--- config.mk ---
export PLATFORM = ihp-sg13g2
export DESIGN_NAME = csr_timer
export DESIGN_NICKNAME = d
export VERILOG_FILES = /design/src/rtl/csr_timer.sv
export SDC_FILE = /design/constraint.sdc
export NUM_CORES = 1
export LEC_CHECK = 0
export ABC_AREA = 1
export BUFFER_PORTS_ARGS = -buffer_cell sg13g2_buf_2
export CORE_UTILIZATION = 40
export DETAILED_ROUTE_END_ITERATION = 8
export HOLD_SLACK_MARGIN = 0.02
export PLACE_DENSITY = 0.64
export SLEW_MARGIN = 25
export SYNTH_ARGS = -nofsm -noshare
export SYNTH_HDL_FRONTEND = slang
export SYNTH_SLANG_ARGS = --single-unit
--- constraint.sdc ---
create_clock -name clk -period 4.1 [get_ports clk]
set_clock_uncertainty 0.2 [all_clocks]
set_input_delay 0.82 -clock clk [delete_from_list [all_inputs] [get_ports clk]]
set_output_delay 0.82 -clock clk [all_outputs]
set_load 0.05 [all_outputs]
--- src/rtl/csr_timer.sv ---
// Machine timer on the CSR bus: 64-bit mtime with prescaled tick, 64-bit mtimecmp
// and a level timer interrupt.
module csr_timer #(
   parameter logic [11:0] BASE_ADDR  = 12'h7c2,
   parameter int          CLOCK_RATE = 12_000_000,
   parameter int          TICK_RATE  = 1_000_000
) (
   input  logic        clk,
   input  logic        rst,
   input  logic        read,
   input  logic [2:0]  modify,
   input  logic [31:0] wdata,
   input  logic [11:0] addr,
   output logic [31:0] rdata,
   output logic        valid,
   output logic        irq_timer
);

   localparam int          PRE_RST_I = CLOCK_RATE / TICK_RATE - 1;
   localparam logic [15:0] PRE_RST   = PRE_RST_I[15:0];

   logic [63:0] mtime_q, mtime_d;
   logic [63:0] mtimecmp_q, mtimecmp_d;
   logic        en_q, en_d;
   logic [15:0] pre_q, pre_d;
   logic [15:0] cnt_q, cnt_d;
   logic        irq_q, irq_d;

   logic [11:0] off_s;
   logic        hit_s;
   logic        wr_s;
   logic        tick_s;
   logic [31:0] cur_s;
   logic [31:0] wval_s;

   // Decode, read mux and combined write/tick next-state logic.
   always_comb begin
      off_s = addr - BASE_ADDR;
      hit_s = (off_s < 12'd5);
      case (off_s)
         12'd0:   cur_s = mtime_q[31:0];
         12'd1:   cur_s = mtime_q[63:32];
         12'd2:   cur_s = mtimecmp_q[31:0];
         12'd3:   cur_s = mtimecmp_q[63:32];
         12'd4:   cur_s = {pre_q, 15'd0, en_q};
         default: cur_s = 32'd0;
      endcase
      rdata = hit_s ? cur_s : 32'd0;
      valid = hit_s & (read | (modify != 3'b000));

      wr_s = 1'b0;
      case (modify)
         3'b001: begin wval_s = wdata;          wr_s = hit_s; end
         3'b010: begin wval_s = cur_s | wdata;  wr_s = hit_s; end
         3'b011: begin wval_s = cur_s & ~wdata; wr_s = hit_s; end
         default: wval_s = cur_s;
      endcase

      tick_s     = en_q & (cnt_q == pre_q);
      cnt_d      = (!en_q || tick_s) ? 16'd0 : cnt_q + 16'd1;
      // The increment (and its carry) uses the pre-write value; a written half overrides it.
      mtime_d    = mtime_q + {63'd0, tick_s};
      mtimecmp_d = mtimecmp_q;
      en_d       = en_q;
      pre_d      = pre_q;
      if (wr_s) begin
         case (off_s)
            12'd0: mtime_d[31:0]     = wval_s;
            12'd1: mtime_d[63:32]    = wval_s;
            12'd2: mtimecmp_d[31:0]  = wval_s;
            12'd3: mtimecmp_d[63:32] = wval_s;
            12'd4: begin
               en_d  = wval_s[0];
               pre_d = wval_s[31:16];
               cnt_d = 16'd0;
            end
            default: begin
               en_d = en_q;
            end
         endcase
      end else begin
         en_d = en_q;
      end
      irq_d = en_d & (mtime_d >= mtimecmp_d);
   end

   // State registers with asynchronous reset.
   always_ff @(posedge clk or posedge rst) begin
      if (rst) begin
         mtime_q    <= 64'd0;
         mtimecmp_q <= 64'hFFFF_FFFF_FFFF_FFFF;
         en_q       <= 1'b0;
         pre_q      <= PRE_RST;
         cnt_q      <= 16'd0;
         irq_q      <= 1'b0;
      end else begin
         mtime_q    <= mtime_d;
         mtimecmp_q <= mtimecmp_d;
         en_q       <= en_d;
         pre_q      <= pre_d;
         cnt_q      <= cnt_d;
         irq_q      <= irq_d;
      end
   end

   assign irq_timer = irq_q;

endmodule

==> Implementation_results.wiki, run 1 <==
{| class="wikitable"
! Metric !! Value
|-
| Worst max-slew margin expressed relative to the limit || 79.3%
|-
| H-tree levels || 5
|-
| Total wire length after detailed routing || 54100 um
|-
| Average routed wire per standard cell || 28.3 um
|-
| Worst-Margin Slew || 0.520 ns
|-
| Sequential fraction of the synthesis area || 39.2%
|-
| Clock buffers created by TritonCTS || 49
|-
| Number of pins exceeding their max-slew limit in the final report || 0
|-
| Fraction of the mapped netlist area in compound gates || 13.9%
|-
| Sequential cell fraction of total power || 52.5%
|-
| Number of distinct library cell variants in the gate-level netlist after synthesis || 36
|-
| Setup-failing EPs final || 0
|-
| Number of cell instances on the worst register-to-register path || 29
|-
| Final critical delay including setup and external delays || 3.94 ns
|-
| Area enclosed by the die boundary || 67600 um^2
|-
| Violated checks || fanout limit
|-
| Net switching power || 783 uW
|-
| Mean post-synth cell area || 12.2 um^2
|-
| Worst endpoint data arrival time || 2.92 ns
|-
| Seq cells post-synth || 162
|-
| Class of the most critical hold timing path || reg -> reg
|-
| Static leakage power || 1770 nW
|-
| Initial core utilization || 40.4%
|-
| Routed Antenna Nets || 0
|-
| Number of iterations in the first detailed-routing pass || 5
|-
| Combinational family with the most area after synthesis || simple AND/OR/NAND/NOR gates
|-
| Area share of xor/xnor cells in the synthesized design || 2.37%
|-
| Final count of hold timing violations || 0
|-
| Growth of design area from synthesis to finish || 15.9%
|-
| Initial antenna violation count || 0
|-
| TritonCTS clock tree || built
|-
| # IOs || 84
|-
| Root buffer cell || sg13g2_buf_8
|-
| Endpoint kind of the worst setup timing path || output port
|-
| Launching element type of the critical path || input pin
|-
| Sink Count || 162
|-
| Power per standard cell area || 181 nW/um^2
|-
| Worst hold-check slack || 0.121 ns
|-
| Number of port buffers || 83
|-
| First DRT Iteration DRCs || 745
|-
| Multiplexer fraction of the synthesized cell area || 0.0896%
|-
| GRT overflow || 0
|-
| Fraction of layout cells with a size suffix above 1 || 11.2%
|-
| Maximum frequency from static timing analysis || 254 MHz
|-
| Antenna fix cells || 0
|-
| Number of tap cells inserted || 0
|-
| Number of buffers inserted for hold repair after clock tree synthesis || 0
|-
| Site Rows || 59
|-
| Synthesized instance count || 1662
|-
| Relative contribution of combinational cells to total power || 7.6%
|-
| Ratio of routed vias to standard cells || 6.19
|-
| Number of remaining DRC errors || 0
|-
| Peak ir drop on the vdd network || 11100 uV
|-
| Half-perimeter wire length of the detailed placement result || 44500 um
|-
| Via Count || 11800
|-
| Syn Nets || 1712
|-
| Die span in x || 260 um
|-
| Combined global-route utilization of all metal layers || 10.4%
|-
| Max-Cap Viols || 0
|-
| Global-route wire length before repair || 82000 um
|-
| Data required time of the worst path || 3.08 ns
|-
| Post-Route Setup TNS || 0 ns
|-
| Share of total power consumed by net switching || 18.4%
|-
| Buffer depth of the longest clock path || 3
|-
| Clk pwr share || 39.9%
|-
| Worst-path fanout max || 8
|-
| Maximum number of pins on one net before global-route repair || 17
|-
| Cell Area, Synth || 20200 um^2
|-
| Run status || finished, violations left
|-
| Total internal power || 3.47 mW
|-
| Die Span Y || 260 um
|-
| Max-fanout violation count || 1
|-
| Post-synthesis share of cell area spent on and, or, nand and nor gates || 35.1%
|-
| Vias in the first global route || 11800
|-
| Number of stages on the worst hold path || 2
|-
| Core outline area || 50100 um^2
|-
| Classification of the worst setup path || in -> out
|-
| Count of nets after finishing || 1961
|-
| Clock slew at the register clock pins of the worst setup and hold paths || 0.02 ns
|-
| Yosys warns || 1
|-
| Clock latency on the worst-skew pair || 0.38 ns
|-
| Post-route fraction of the period consumed by the critical path || 96.1%
|-
| Placer's final routability congestion estimate || 0.551
|}
[path summary, 6_finish.rpt]
| kind | to | slack (ns) | from |
|---|---|---|---|
| min reg2reg | mtimecmp_q[25]$_DFF_PP1_ | 0.12 | mtimecmp_q[25]$_DFF_PP1_ |
| max reg2reg | irq_timer$_DFF_PP0_ | 0.35 | pre_q[12]$_DFFE_PP0P_ |
| min | mtimecmp_q[25]$_DFF_PP1_ | 0.12 | mtimecmp_q[25]$_DFF_PP1_ |
| max | rdata[13] | 0.16 | addr[1] |
| min in group asynchronous | mtime_q[23]$_DFF_PP0_ | 0.77 | rst |
| max in group asynchronous | pre_q[1]$_DFFE_PP1P_ | 2.21 | rst |
[worst max-delay path: stages]
cell and delay, ns:
sg13g2_buf_2 0.07, sg13g2_nor2_1 0.14, sg13g2_nand4_1 0.19, sg13g2_nand2_1 0.09, sg13g2_nand2_1 0.06, sg13g2_nand2_1 0.14
sg13g2_nand3_1 0.19, sg13g2_nor2_1 0.14, sg13g2_buf_8 0.12, sg13g2_buf_1 0.18, sg13g2_buf_8 0.14, sg13g2_buf_2 0.12
sg13g2_buf_1 0.18, sg13g2_nand2_1 0.08, sg13g2_nand4_1 0.07, sg13g2_buf_2 0.16
[cell families (layout without fill, tap and decap cells)]
group                  count (synthesis)  after routing
multiplexers                           1              1
XOR/XNOR                              33             33
AO/OA/AOI/OAI                        294            294
buffers and inverters                300            549
flip-flops                           162            162
AND/OR/NAND/NOR                      872            872
[repair_timing]
item,4_1_cts,5_1_grt
setup buffers,0,9
setup endpoints to repair,0,1
gates resized for setup,0,11
[through the flow]
step	util, %	instance area (um^2)	power (mW)	cells	setup slack [ns]
6_report	46.8	23500	4.25	1911	0.159
3_5_place_dp	43.5	21800	2.56	1851	-0.109
3_3_place_gp	43.5	21800	2.56	1851	-0.0150
5_1_grt	46.8	23500	4.37	1911	-0.000830
4_1_cts	46.5	23300	4.25	1902	0.201
2_1_floorplan	-	20200	2.47	1662	0.116
[registers in the layout, indices dropped and copies added (netlist names)]
| name | cells |
|---|---|
| irq_timer | 1 |
| pre_q | 16 |
| mtime_q | 64 |
| cnt_q | 16 |
| en_q | 1 |
| mtimecmp_q | 64 |
[cells in the final DEF (no fill, tap or decap), drive strengths merged, types with 13 or more instances in the layout]
master  netlist  layout
nor4         13      13
a22oi        42      42
a21oi       121     121
xnor2        21      21
nand4        48      48
nand3        63      63
o21ai       118     118
nor2        239     239
nand2       391     391
and2         14      14
nand2b       15      15
buf          61     308
nor3         56      56
dfrbpq      162     162
inv         239     241
[routing by layer]
| layer | wire, um | global-route usage, % | vias to the layer above |
|---|---|---|---|
| Metal1 | - | - | 5981 |
| Metal2 | 24900 | 23.4 | 5480 |
| Metal5 | 70 | 0 | - |
| Metal4 | 2130 | 0.0127 | 10 |
| Metal3 | 27100 | 18.6 | 350 |
[power by group through the flow]
| stage | combinational [mW] | clock [mW] | sequential, mW |
|---|---|---|---|
| floorplan | 0.217 | 0 | 2.25 |
| global placement | 0.307 | 0 | 2.25 |
| detailed placement | 0.310 | 0 | 2.25 |
| CTS | 0.311 | 1.70 | 2.24 |
| global route | 0.357 | 1.77 | 2.24 |
| finish | 0.321 | 1.70 | 2.24 |
[Yosys cell counts (all sizes together)]
library cell	n	area (um^2)
o21ai	118	1070
nand3	63	572
buf	61	561
a21o	12	152
nand4	48	523
a21oi	121	1120
mux2	1	18.1
nor2b	9	88.9
nor3	56	581
and2	14	127
nand2	391	2880
and3	4	50.8
nand2b	15	142
nand3b	12	152
xnor2	21	305
nor2	239	1760
or2	7	63.5
nor4	13	152
dfrbpq	162	7940
a22oi	42	456
or3	1	12.7
inv	239	1330
xor2	12	174
a221oi	1	14.5
[cell type report]
cell class | instances | area, um^2
flip-flops and latches | 162 | 7940
clock inverters | 2 | 10.9
fillers | 3136 | 26600
clock buffers | 49 | 1500
repair buffers | 259 | 2200
multi-input cells | 1200 | 10500
inverters | 239 | 1330
No activity file was read; power rests on OpenSTA's default activity.
==> run 2, diff against run 1 <==
--- a/config.mk
+++ b/config.mk
@@ -8,6 +8,7 @@
 export ABC_AREA = 1
 export BUFFER_PORTS_ARGS = -buffer_cell sg13g2_buf_2
 export CORE_UTILIZATION = 40
+export CTS_CLUSTER_SIZE = 7
 export DETAILED_ROUTE_END_ITERATION = 8
 export HOLD_SLACK_MARGIN = 0.02
 export PLACE_DENSITY = 0.64
==> constraint.sdc (replaced) <==
create_clock -name clk -period 4.1 [get_ports clk]
set_clock_uncertainty 0.2 [all_clocks]
set_input_delay 0.615 -clock clk [delete_from_list [all_inputs] [get_ports clk]]
set_output_delay 0.615 -clock clk [all_outputs]
set_load 0.05 [all_outputs]
==> run 2 against run 1 <==
  * Critical path depth grew 13
  * Cell count fell by 0.78%
  * Cell area decreased by 0.84%
  * The flow still finishes with violations (fanout limit)
  * Sequential power hardly changed
  * Largest cell class unchanged
  * Utilization decreased by 0.39 points
  * Fmax rose by 2.7%
  * Count of clock-buffer cells in the layout unchanged
  * Highest routed layer unchanged
  * Global-route usage decreased by 0.21 points
  * Hold slack better by 0.0049 ns
  * Routed wire length down 1.7%
  * First-iteration DRC count up 5.6%
  * Combinational power about the same
==> Implementation_results.wiki, run 2 (synthesized netlist as in run 1, its figures left out) <==
{| class="wikitable"
! Metric !! Value
|-
| Run status || finished, violations left
|-
| Violated checks || fanout limit
|-
| Worst max-slew margin expressed relative to the limit || 77.7% (-1.5 points)
|-
| Number of remaining DRC errors || 0 (unchanged)
|-
| Endpoint kind of the worst setup timing path || flip-flop
|-
| Initial core utilization || 40.4% (unchanged)
|-
| Data required time of the worst path || 4.14 ns (+1.06 ns)
|-
| GRT overflow || 0 (unchanged)
|-
| Placer's final routability congestion estimate || 0.523 (-5.2%)
|-
| Average routed wire per standard cell || 28.1 um (-0.96%)
|-
| Root buffer cell || sg13g2_buf_8
|-
| Maximum frequency from static timing analysis || 261 MHz (+2.7%)
|-
| Clock latency on the worst-skew pair || 0.37 ns (about the same)
|-
| Classification of the worst setup path || reg -> reg
|-
| Area enclosed by the die boundary || 67600 um^2 (unchanged)
|-
| Buffer depth of the longest clock path || 3 (unchanged)
|-
| Worst hold-check slack || 0.125 ns (+0.00489 ns)
|-
| Fraction of layout cells with a size suffix above 1 || 11.2% (-0.017 points)
|-
| Count of nets after finishing || 1946 (-0.76%)
|-
| Power consumption || 4.26 mW (+0.12%)
|-
| # IOs || 84 (unchanged)
|-
| Worst-path fanout max || 4 (-4)
|-
| Number of port buffers || 83 (unchanged)
|-
| Initial antenna violation count || 0 (unchanged)
|-
| Number of iterations in the first detailed-routing pass || 5 (unchanged)
|-
| Total cell area at the placement stage || 21500 um^2 (-1.2%)
|-
| Worst-case setup slack after placement || -0.0160 ns (+0.0930 ns)
|-
| Maximum number of pins on one net before global-route repair || 17 (unchanged)
|-
| H-tree levels || 5 (unchanged)
|-
| Number of cell instances on the worst register-to-register path || 29 (unchanged)
|-
| Growth of design area from synthesis to finish || 14.9%
|-
| Via Count || 11800 (+0.23%)
|-
| Sink Count || 162 (unchanged)
|-
| Cells after DPL || 1825 (-1.4%)
|-
| Most common cell after layout, fill and taps aside || sg13g2_nand2_1
|-
| Setup slack of the most critical reg-to-reg path || 0.26 ns (-0.09 ns)
|-
| Worst Slack Setup Final || 0.263 ns (+0.105 ns)
|-
| Final count of hold timing violations || 0 (unchanged)
|-
| Worst endpoint data arrival time || 3.88 ns (+0.96 ns)
|-
| Ratio of routed vias to standard cells || 6.25 (+1.0%)
|-
| Routed Antenna Nets || 0 (unchanged)
|-
| Post-Layout Cell Count || 1896 (-0.78%)
|-
| Combined global-route utilization of all metal layers || 10.2% (-0.21 points)
|-
| Vias in the first global route || 11600 (-1.9%)
|-
| Site Rows || 59 (unchanged)
|-
| Registers with the highest flip-flop counts || mtime_q (64), mtimecmp_q (64)
|-
| Die Span Y || 260 um (unchanged)
|-
| Die span in x || 260 um (unchanged)
|-
| TritonCTS clock tree || built
|-
| Design Area, Final || 23300 um^2 (-0.84%)
|-
| Post-route fraction of the period consumed by the critical path || 93.6% (-2.6 points)
|-
| Cell repeated most along the worst path || sg13g2_nand2_2
|-
| Max-fanout violation count || 1 (unchanged)
|-
| Half-perimeter wire length of the detailed placement result || 43700 um (-2.0%)
|-
| Worst-Margin Slew || 0.558 ns (+0.0385 ns)
|-
| Maximum single-stage delay on the critical path || 0.23 ns (+0.04 ns)
|-
| Setup-failing EPs final || 0 (unchanged)
|-
| Total wire length after detailed routing || 53200 um (-1.7%)
|-
| Peak ir drop on the vdd network || 4630 uV (-58%)
|-
| Core outline area || 50100 um^2 (unchanged)
|-
| Most used cells in the layout excluding fill and tap cells || 379 x sg13g2_nand2_1, 232 x sg13g2_inv_1, 230 x sg13g2_nor2_1
|-
| Number of pins exceeding their max-slew limit in the final report || 0 (unchanged)
|-
| Max-Cap Viols || 0 (unchanged)
|-
| Post-Route Setup TNS || 0 ns (unchanged)
|-
| Beginning of the worst register-to-register path || pre_q[11]$_DFFE_PP0P_
|-
| Crit. Startpoint || pre_q[11]$_DFFE_PP0P_
|-
| Final critical delay including setup and external delays || 3.84 ns (-0.105 ns)
|-
| Power per standard cell area || 183 nW/um^2 (+0.97%)
|-
| Clock buffers created by TritonCTS || 49 (unchanged)
|-
| Slowest cell on the critical path || sg13g2_dfrbpq_1
|-
| Clock slew at the register clock pins of the worst setup and hold paths || 0.03 ns (about the same)
|-
| Launching element type of the critical path || flip-flop
|-
| Antenna fix cells || 0 (unchanged)
|-
| Number of tap cells inserted || 0 (unchanged)
|-
| Class of the most critical hold timing path || reg -> reg
|-
| Global-route wire length before repair || 79900 um (-2.5%)
|-
| Static leakage power || 1780 nW (+0.37%)
|-
| Final cell utilization of the core || 46.4% (-0.39 points)
|-
| Endpoint of the most critical setup path || irq_timer$_DFF_PP0_
|-
| First DRT Iteration DRCs || 787 (+5.6%)
|-
| Endpoint of the worst-slack reg-to-reg timing path || irq_timer$_DFF_PP0_
|}
-- run 2: cell types whose count changed in the layout (fill, tap and decap cells not counted) --
cell | previous run | this run
sg13g2_buf_1 | 148 | 138
sg13g2_buf_2 | 100 | 101
sg13g2_buf_8 | 40 | 34
sg13g2_dfrbpq_1 | 162 | 159
sg13g2_dfrbpq_2 | 0 | 3
sg13g2_nand2_1 | 378 | 379
sg13g2_nand2_2 | 13 | 12
sg13g2_nor3_1 | 45 | 44
sg13g2_nor3_2 | 11 | 12
-- run 2: final cells by class --
| cell class | count | area (um^2) |
|---|---|---|
| clock buffer | 49 | 1500 |
| clock inverter | 2 | 10.9 |
| fill | 3147 | 26800 |
| inverter | 239 | 1330 |
| multi-input combinational | 1200 | 10500 |
| sequential | 162 | 7940 |
| timing repair buffer | 244 | 2000 |
-- run 2: worst min path at each step --
stage / startpoint / to / slack (ns) / cells after the start
global route: cnt_q[0]$_DFF_PP0_ / cnt_q[0]$_DFF_PP0_ / 0.14 / 1
detailed placement: mtimecmp_q[16]$_DFF_PP1_ / mtimecmp_q[16]$_DFF_PP1_ / 0.11 / 2
floorplan: mtimecmp_q[0]$_DFF_PP1_ / mtimecmp_q[0]$_DFF_PP1_ / 0.09 / 2
finish: cnt_q[4]$_DFF_PP0_ / cnt_q[4]$_DFF_PP0_ / 0.13 / 2
CTS: mtimecmp_q[16]$_DFF_PP1_ / mtimecmp_q[16]$_DFF_PP1_ / 0.13 / 2
global placement: cnt_q[13]$_DFF_PP0_ / cnt_q[13]$_DFF_PP0_ / 0.11 / 2
-- run 2: report_power, final --
part	internal, mW	switching (mW)
Clock	1.16	0.544
Sequential	2.20	0.0405
Combinational	0.114	0.206
-- run 2: repair_timing --
item                                    CTS  global route
resized for setup                         0            12
setup buffers                             0            20
hold buffers                              0             0
endpoints found under the setup margin    0             1
-- run 2: critical path, delay by kind of cell, from the launching register on --
family | cells | cell delay [ns]
AOI/OAI and AO/OA | 3 | 0.22
xor gates and xnor gates | 2 | 0.28
buffers and inverters | 2 | 0.10
DFF | 1 | 0.23
and+or+nand+nor | 22 | 2.67
-- run 2: routing by layer --
metal | wire (um) | track usage (%) | share of wire, %
Metal3 | 26300 | 18.0 | 49
Metal4 | 2330 | 0.0636 | 4.4
Metal2 | 24500 | 23.2 | 46
Metal5 | 61 | 0 | 0.11
